**src/rtl/alu_seq.sv**
```systemverilog
// Registered, handshaked ALU: single-cycle ADD/SUB/logic/shift ops plus a
// WIDTH-cycle shift-add MUL, with accumulator operand mode and status flags.
module alu_seq #(
  parameter int unsigned WIDTH = 4
) (
  input  logic             clk,
  input  logic             reset,
  input  logic             start,
  input  logic             x,
  input  logic             y,
  input  logic             z,
  input  logic             w,
  input  logic             ci,
  input  logic             use_acc,
  input  logic [WIDTH-1:0] a,
  input  logic [WIDTH-1:0] b,
  output logic [WIDTH-1:0] g,
  output logic [WIDTH-1:0] h,
  output logic [WIDTH-1:0] c,
  output logic             zf,
  output logic             nf,
  output logic             cf,
  output logic             vf,
  output logic             err,
  output logic             busy,
  output logic             done
);

  localparam int unsigned CntW = (WIDTH > 2) ? $clog2(WIDTH) : 1;

  typedef enum logic [0:0] {StIdle, StMul} state_t;
  typedef enum logic [3:0] {OpAdd, OpSub, OpAnd, OpOr, OpXor, OpShl, OpShr, OpMul, OpIll} op_t;

  state_t             state_q;
  logic [WIDTH-1:0]   g_q, h_q, c_q, acc_q;
  logic               zf_q, nf_q, cf_q, vf_q, err_q, busy_q, done_q;
  logic [WIDTH-1:0]   mul_a_q, mul_b_q;
  logic [2*WIDTH-1:0] prod_q;
  logic [CntW-1:0]    cnt_q;

  op_t                op;
  logic [WIDTH-1:0]   op_a, b_eff, sum, carry_vec;
  logic               carry;
  logic [WIDTH-1:0]   res_g, res_c;
  logic               res_cf, res_vf;
  logic [2*WIDTH-1:0] addend, prod_d;
  logic               mul_last;

  always_comb begin
    op = OpIll;
    if (!x && y && !z)                op = OpAdd;
    else if (x && y && !z)            op = OpSub;
    else if (!x && !y && z && !w)     op = OpAnd;
    else if (!x && !y && z && w)      op = OpOr;
    else if (!x && !y && !z && !w)    op = OpXor;
    else if (x && !y && !z && w)      op = OpShl;
    else if (x && !y && z && !w)      op = OpShr;
    else if (x && !y && !z && !w)     op = OpMul;
  end

  // Ripple adder; SUB reuses it with B inverted and the caller's carry-in.
  always_comb begin
    op_a      = use_acc ? acc_q : a;
    b_eff     = (op == OpSub) ? ~b : b;
    sum       = '0;
    carry_vec = '0;
    carry     = ci;
    for (int i = 0; i < int'(WIDTH); i++) begin
      sum[i]       = op_a[i] ^ b_eff[i] ^ carry;
      carry        = (op_a[i] & b_eff[i]) | (op_a[i] & carry) | (b_eff[i] & carry);
      carry_vec[i] = carry;
    end
  end

  always_comb begin
    res_g  = '0;
    res_c  = '0;
    res_cf = 1'b0;
    res_vf = 1'b0;
    case (op)
      OpAdd, OpSub: begin
        res_g  = sum;
        res_c  = carry_vec;
        res_cf = carry_vec[WIDTH-1];
        res_vf = (op_a[WIDTH-1] == b_eff[WIDTH-1]) && (sum[WIDTH-1] != op_a[WIDTH-1]);
      end
      OpAnd: res_g = op_a & b;
      OpOr:  res_g = op_a | b;
      OpXor: res_g = op_a ^ b;
      OpShl: begin
        res_g  = {op_a[WIDTH-2:0], ci};
        res_cf = op_a[WIDTH-1];
      end
      OpShr: begin
        res_g  = {ci, op_a[WIDTH-1:1]};
        res_cf = op_a[0];
      end
      default: ;
    endcase
  end

  always_comb begin
    addend   = mul_b_q[cnt_q] ? ({{WIDTH{1'b0}}, mul_a_q} << cnt_q) : '0;
    prod_d   = prod_q + addend;
    mul_last = (cnt_q == CntW'(WIDTH - 1));
  end

  always_ff @(posedge clk) begin
    if (reset) begin
      state_q <= StIdle;
      g_q     <= '0;
      h_q     <= '0;
      c_q     <= '0;
      acc_q   <= '0;
      zf_q    <= 1'b0;
      nf_q    <= 1'b0;
      cf_q    <= 1'b0;
      vf_q    <= 1'b0;
      err_q   <= 1'b0;
      busy_q  <= 1'b0;
      done_q  <= 1'b0;
      mul_a_q <= '0;
      mul_b_q <= '0;
      prod_q  <= '0;
      cnt_q   <= '0;
    end else begin
      done_q <= 1'b0;
      case (state_q)
        StIdle: begin
          if (start) begin
            if (op == OpMul) begin
              mul_a_q <= op_a;
              mul_b_q <= b;
              prod_q  <= '0;
              cnt_q   <= '0;
              busy_q  <= 1'b1;
              state_q <= StMul;
            end else if (op == OpIll) begin
              // Results, flags and acc hold; only err and done move.
              err_q  <= 1'b1;
              done_q <= 1'b1;
            end else begin
              g_q    <= res_g;
              h_q    <= '0;
              c_q    <= res_c;
              zf_q   <= (res_g == '0);
              nf_q   <= res_g[WIDTH-1];
              cf_q   <= res_cf;
              vf_q   <= res_vf;
              acc_q  <= res_g;
              err_q  <= 1'b0;
              done_q <= 1'b1;
            end
          end
        end
        StMul: begin
          prod_q <= prod_d;
          cnt_q  <= cnt_q + 1'b1;
          if (mul_last) begin
            g_q     <= prod_d[WIDTH-1:0];
            h_q     <= prod_d[2*WIDTH-1:WIDTH];
            c_q     <= '0;
            zf_q    <= (prod_d[WIDTH-1:0] == '0);
            nf_q    <= prod_d[WIDTH-1];
            cf_q    <= |prod_d[2*WIDTH-1:WIDTH];
            vf_q    <= 1'b0;
            acc_q   <= prod_d[WIDTH-1:0];
            err_q   <= 1'b0;
            done_q  <= 1'b1;
            busy_q  <= 1'b0;
            state_q <= StIdle;
          end
        end
        default: state_q <= StIdle;
      endcase
    end
  end

  assign g    = g_q;
  assign h    = h_q;
  assign c    = c_q;
  assign zf   = zf_q;
  assign nf   = nf_q;
  assign cf   = cf_q;
  assign vf   = vf_q;
  assign err  = err_q;
  assign busy = busy_q;
  assign done = done_q;

endmodule

```
**config.mk**
```make
export PLATFORM = ihp-sg13g2
export DESIGN_NAME = alu_seq
export DESIGN_NICKNAME = d
export VERILOG_FILES = /design/src/rtl/alu_seq.sv
export SDC_FILE = /design/constraint.sdc
export NUM_CORES = 1
export LEC_CHECK = 0
export BUFFER_PORTS_ARGS = -buffer_cell sg13g2_buf_2
export CORE_MARGIN = 20
export CORE_UTILIZATION = 55
export DETAILED_ROUTE_END_ITERATION = 10
export MAX_ROUTING_LAYER = Metal4
export PLACE_DENSITY = 0.78
export SETUP_SLACK_MARGIN = 0.15
export SKIP_LAST_GASP = 1
export SYNTH_ARGS = -nofsm -noshare
export SYNTH_HDL_FRONTEND = slang
export SYNTH_SLANG_ARGS = --single-unit
```
**constraint.sdc**
```tcl
create_clock -name clk -period 3.1 [get_ports clk]
set_input_delay 0.465 -clock clk [delete_from_list [all_inputs] [get_ports clk]]
set_output_delay 0.465 -clock clk [all_outputs]
set_load 0.05 [all_outputs]
```
* Word level (Yosys, flattened, before mapping)
Cells that the tools add are included.
** Word-level totals
- Register bits after elaboration :: 38
- Bits of input ports :: 17
- Output and inout bits :: 19
- Word-level logic and storage cells :: 172
** Operators by class
- Bitwise logic cells :: 33
- Equality and inequality tests :: 16
- $lt $le $gt $ge :: 1
- Shift-type cells :: 1
- Mux-type cells :: 73
- Add/sub/neg operators :: 2
- Reductions and logical operators :: 31
** Operator list (count)
- 4-bit two-way mux :: 23
- 1-bit two-way mux :: 29
- 8-bit two-way mux :: 3
- 4-bit case mux with 2 select lines :: 3
- 4-bit case mux with 6 select lines :: 1
- 1-bit logical AND :: 17
- 4-bit by 3-bit equality test with 1-bit output, second input constant :: 4
- 1-bit case mux with 2 select lines :: 8
- 8-bit case mux with 2 select lines :: 1
- 1-bit bitwise AND :: 12
- 4-bit logical NOT :: 3
- 3-bit AND reduction :: 3
- 8-bit adder :: 1
- 4-bit by 2-bit equality test with 1-bit output, second input constant :: 2
- 2-bit inequality test, second input constant :: 4
- 1-bit bitwise OR :: 8
- 4-bit by 2-bit left shift with 8-bit output :: 1
- 1-bit XOR :: 8
- 4-bit bitwise AND :: 1
- 4-bit by 1-bit equality test with 1-bit output, second input constant :: 1
- 4-bit equality test, second input constant :: 1
- 1-bit logical NOT :: 4
- 2-bit two-way mux :: 2
- 4-bit inverter :: 1
- other kinds (16) :: 16

* Longest topological paths before layout
- Word-level depth :: 31
- Depth in mapped cells :: 11
- Gate-level depth less buffers :: 9

* Worst setup path after synthesis
Ideal clock, no wire load.
- Path type :: input to register
- Start point :: input port use_acc
- End point :: register zf_q (netlist: zf)
- Stages :: 11
- Slack :: 1.260 ns
- Required time :: 2.962 ns
- Data arrival time :: 1.702 ns
- Buffers on the path :: 2
- Library setup time :: 0.138 ns
- Cells stage by stage :: buf_8 > mux2_1 > buf_8 > xnor2_1 > or2_1 > a221oi_1 > nor4_2 > o21ai_1 > a221oi_1 > nand3_1 > a221oi_1
** Between the ends
- Cells in the longest elaborated chain, start to end :: 17
- Elaborated cells between the ends (all ways) :: 32
- Those cells by class :: 6 x mux; 25 x bitwise; 1 x reduce/logical
** RTL lines
- start, declared :: RTL line 14 : input logic use_acc,
- 4-bit two-way mux (*) :: RTL line 63 : op_a = use_acc ? acc_q : a;
- 1-bit bitwise AND :: RTL line 70 : carry = (op_a[i] & b_eff[i]) | (op_a[i] & carry) | (b_eff[i] & carry);
- 1-bit bitwise OR (2 in series) :: RTL line 70
- 1-bit bitwise AND :: RTL line 70
- 1-bit bitwise OR (2 in series) :: RTL line 70
- 1-bit bitwise AND :: RTL line 70
- 1-bit bitwise OR (2 in series) :: RTL line 70
- 1-bit XOR :: RTL line 69 : sum[i] = op_a[i] ^ b_eff[i] ^ carry;
- 4-bit case mux with 6 select lines (*) :: RTL line 80 : case (op)
- 4-bit logical NOT (*) :: RTL line 146 : zf_q <= (res_g == '0);
- 1-bit two-way mux (*) :: RTL line 138 : end else if (op == OpIll) begin
- 1-bit two-way mux (*) :: RTL line 131 : if (op == OpMul) begin
- 1-bit two-way mux (*) :: RTL line 130 : if (start) begin
- 1-bit case mux with 2 select lines (*) :: RTL line 128 : case (state_q)
- end signal, assigned :: RTL line 146
- end signal, assigned :: RTL line 163 : zf_q <= (prod_d[WIDTH-1:0] == '0);
- end, declared :: RTL line 36 : logic zf_q, nf_q, cf_q, vf_q, err_q, busy_q, done_q;
Mark *: on every way between the ends. The rest lies on a longest branch, timed or not. The select of a mux whose other input is x is not followed.
A chain may end at the register's enable or synchronous reset.

* Worst setup path after layout
- Start point :: register cnt_q[0]
- End point :: register h_q[2] (netlist: h[2])
** Between the ends
- Cells in the longest elaborated chain, start to end :: 6
- Elaborated cells between the ends (all ways) :: 10
- Those cells by class :: 1 x add/sub; 2 x eq/ne; 1 x shift; 5 x mux; 1 x reduce/logical
** RTL lines
- start, declared :: RTL line 39 : logic [CntW-1:0] cnt_q;
- start signal, assigned :: RTL line 158 : cnt_q <= cnt_q + 1'b1;
- 1-bit binary-select mux with 2-bit select :: RTL line 103 : addend = mul_b_q[cnt_q] ? ({{WIDTH{1'b0}}, mul_a_q} << cnt_q) : '0;
- 1-bit two-way mux (not written as such) :: RTL line 103
- 8-bit two-way mux :: RTL line 103
- 8-bit adder :: RTL line 104 : prod_d = prod_q + addend;
- 4-bit two-way mux :: RTL line 159 : if (mul_last) begin
- 4-bit case mux with 2 select lines :: RTL line 128
- end signal, assigned :: RTL line 161 : h_q <= prod_d[2*WIDTH-1:WIDTH];
- end, declared :: RTL line 35 : logic [WIDTH-1:0] g_q, h_q, c_q, acc_q;
Several ways; a longest one is shown, not always the timed one. The select of a mux whose other input is x is not followed.

==> out/results.ini <==
[critical_path]
max_stage_delay_ns = 0.37
worst-path-buf-inv = 1
path_delay_family = compound AO/OA/AOI/OAI gates
arrival_ns = 2.25
reg2reg_from = cnt_q[0]
end_kind = register
startpoint = cnt_q[0]
critPathKind = register to register
critPathRequiredTime_ns = 3.19
cp_slowest_cell = a221oi_1
crit_path_start_kind = register
crit_chain = buf_1 > nand3b_1 > nor2_2 > nor3_2 > a221oi_1 > a22oi_1 > nand3_1 > xor2_1 > mux2_1 > o21ai_1
critPathMaxFanout = 8

[routing]
viasPerCell = 6.29
drc = 0
dr_wl_metal3_um = 5220
metal2Wirelength_um = 5870
num_vias = 3175
routed_wl_um = 11500
post_drt_wl_per_cell_um = 22.9
metal4_length_um = 454
drtIter0Drc = 265
highest_layer = Metal4
firstDrtPassIters = 4
antenna_left = 0

[power_and_ir_drop]
p_seq_share_pct = 62.8
leakage_nw = 259
p_total_w = 0.00106
swShare_pct = 21.7
p_int_w = 0.000830
comb_power_share_pct = 16.3
p_sw_w = 0.000230
power.density_mw_per_mm2 = 170
peakVddDrop_uv = 1550
clkPwrFrac_pct = 21.0

[synthesis]
synth_top_area_share_pct = 31.7
synth_seq_cells = 37
synth_area_mm2 = 0.00572
yosysTopAreaCell = dfrbpq_1
ys_seq_area_share_pct = 31.7
synth.distinct_cells = 37
synth_area_per_cell_um2 = 13.3
netlist_instances = 429
synth_area_leaders = dfrbpq_1 (32%), a21oi_1 (7.1%), nor2_1 (5.7%), xnor2_1 (4.8%), nand2_1 (4.1%)
yosysWarnings = 1

[clocking]
cts_setup_buffers = 0
htreeDepth = 3
insertion_delay_ns = 0.22
cts_resized = 0
root_buffer = buf_4
path_clk_slew_ns = 0.04
clockBufferDepth = 2
cts-buffers-inserted = 9
cts_tree = built
cts_hold_buffers = 0
cts.sinks = 37

[timing]
min_period_ns = 2.16
setup_viol = 0
hold_viol = 0
drv_fanout = 0
rsz0062_at_grt = no
holdWs_ns = 0.297
clock-skew-final_ns = 0.00404
drv_slew = 0
relSlewSlack_pct = 84.2
setup_tns_ns = 0
fin_crit_sh_pct = 69.8
clock.fmax_mhz = 462
worstMarginPinSlew_ns = 0.395

[placement]
dp_hpwl_um = 9060
place_congestion = 0.644
io_buffer_count = 35

[outcome]
outcome = complete, no violations

[layout]
finalNetCount = 521
antennaDiodeCount = 0
nFillCells = 544
final_cell_mix = nor2_1 (45), a21oi_1 (45), dfrbpq_1 (37), tiehi (37), buf_2 (35)
layout-drive-gt1-share_pct = 11.3
area_growth_pct = 9.03

[global_route]
grt.overflow.total = 0
grt_first_pass_wirelength_um = 18600
grt_use_total_pct = 11.1
grt_pass1_vias = 3112
grt_max_degree = 9
antenna_found_initial = 0

[floorplanning]
ios = 36
num_rows = 26
die_w_um = 142
start_util_pct = 57.2
die_area_mm2 = 0.0202
core_area_mm2 = 0.0100
tap_cells = 0
die_height_um = 142

[job]
maxCapViolations = 0

[hold_path]
min_from = h[1]
min_path_type = register to register

-- metrics by stage --
step	cells	setup slack (ns)	utilization [%]	instance area (µm²)
2_1_floorplan	465	1.26	-	5990
3_3_place_gp	493	0.891	60.9	6090
3_5_place_dp	493	0.799	60.9	6090
4_1_cts	505	0.937	62.4	6240
5_1_grt	505	0.764	62.4	6240
6_report	505	0.936	62.4	6240
-- per-layer routing --
metal / track usage (%) / vias up
Metal3: 12.9 / 91
Metal4: 0 / 0
Metal5: - / -
Metal1: - / 1624
Metal2: 20.0 / 1460
-- cell usage after synthesis --
master / n
or2_1: 8
and3_1: 5
or3_1: 2
a21oi_2: 2
and4_1: 1
nand3b_1: 5
nor4_2: 2
a21o_1: 6
and4_2: 1
nor2b_2: 2
nand2b_1: 8
nor2_1: 45
o21ai_1: 25
xnor2_1: 19
inv_1: 18
nor2_2: 5
or4_1: 3
nand2_1: 32
nor4_1: 6
tiehi: 1
mux2_1: 9
nor3_1: 20
buf_1: 21
nor3_2: 1
buf_8: 5
nand4_1: 3
nand3_1: 25
a22oi_1: 18
a21oi_1: 45
and2_1: 11
buf_2: 9
nor2b_1: 9
dfrbpq_1: 37
a221oi_1: 9
buf_16: 1
buf_4: 3
xor2_1: 7
-- kinds of logic after synthesis --
family | after synthesis | share of synthesized area (%)
simple gates | 194 | 30.7
compound gates | 105 | 18.6
buf+inv | 57 | 9.41
flops | 37 | 31.7
xor+xnor | 26 | 6.59
mux | 9 | 2.85
other cells | 1 | 0.127
-- power groups by stage --
stage / clock network, W / registers [W] / logic (W)
2_1_floorplan: 0 / 0.000684 / 0.000121
3_3_place_gp: 0 / 0.000673 / 0.000165
3_5_place_dp: 0 / 0.000673 / 0.000169
4_1_cts: 0.000227 / 0.000665 / 0.000169
5_1_grt: 0.000244 / 0.000666 / 0.000190
6_report: 0.000222 / 0.000665 / 0.000172
-- final cells by class --
cell class / instances / area, µm² / share of cell area, %
Clock inverter: 3 / 16.3 / 0.262
Timing Repair Buffer: 67 / 550 / 8.81
Inverter: 18 / 98.0 / 1.57
Clock buffer: 9 / 131 / 2.09
Sequential cell: 37 / 1810 / 29.0
Tie cell: 37 / 269 / 4.30
Multi-Input combinational cell: 334 / 3370 / 53.9
-- final timing paths --
| kind | endpoint | slack, ns | depth (start not counted) |
|---|---|---|---|
| setup reg to reg | h[2] | 0.94 | 10 |
| setup / recovery | h[2] | 0.94 | 10 |
| hold reg to reg | h[1] | 0.30 | 2 |
| hold / removal | h[1] | 0.30 | 2 |
-- flip-flops by register name, summed over array words and instances, names as in the netlist --
register and flops:
prod_q 8, acc_q 4, c 4, h 4, mul_a_q 4, mul_b_q 4, cnt_q 2, busy 1
cf 1, done 1, err 1, state_q 1, vf 1, zf 1
-- worst reg2reg max path: stages (launching register included) --
cell	delay, ns
dfrbpq_1	0.26
buf_1	0.20
nand3b_1	0.20
nor2_2	0.12
nor3_2	0.06
a221oi_1	0.37
a22oi_1	0.29
nand3_1	0.13
xor2_1	0.18
mux2_1	0.20
o21ai_1	0.04
Note: power is estimated with default switching activity, not from simulation.
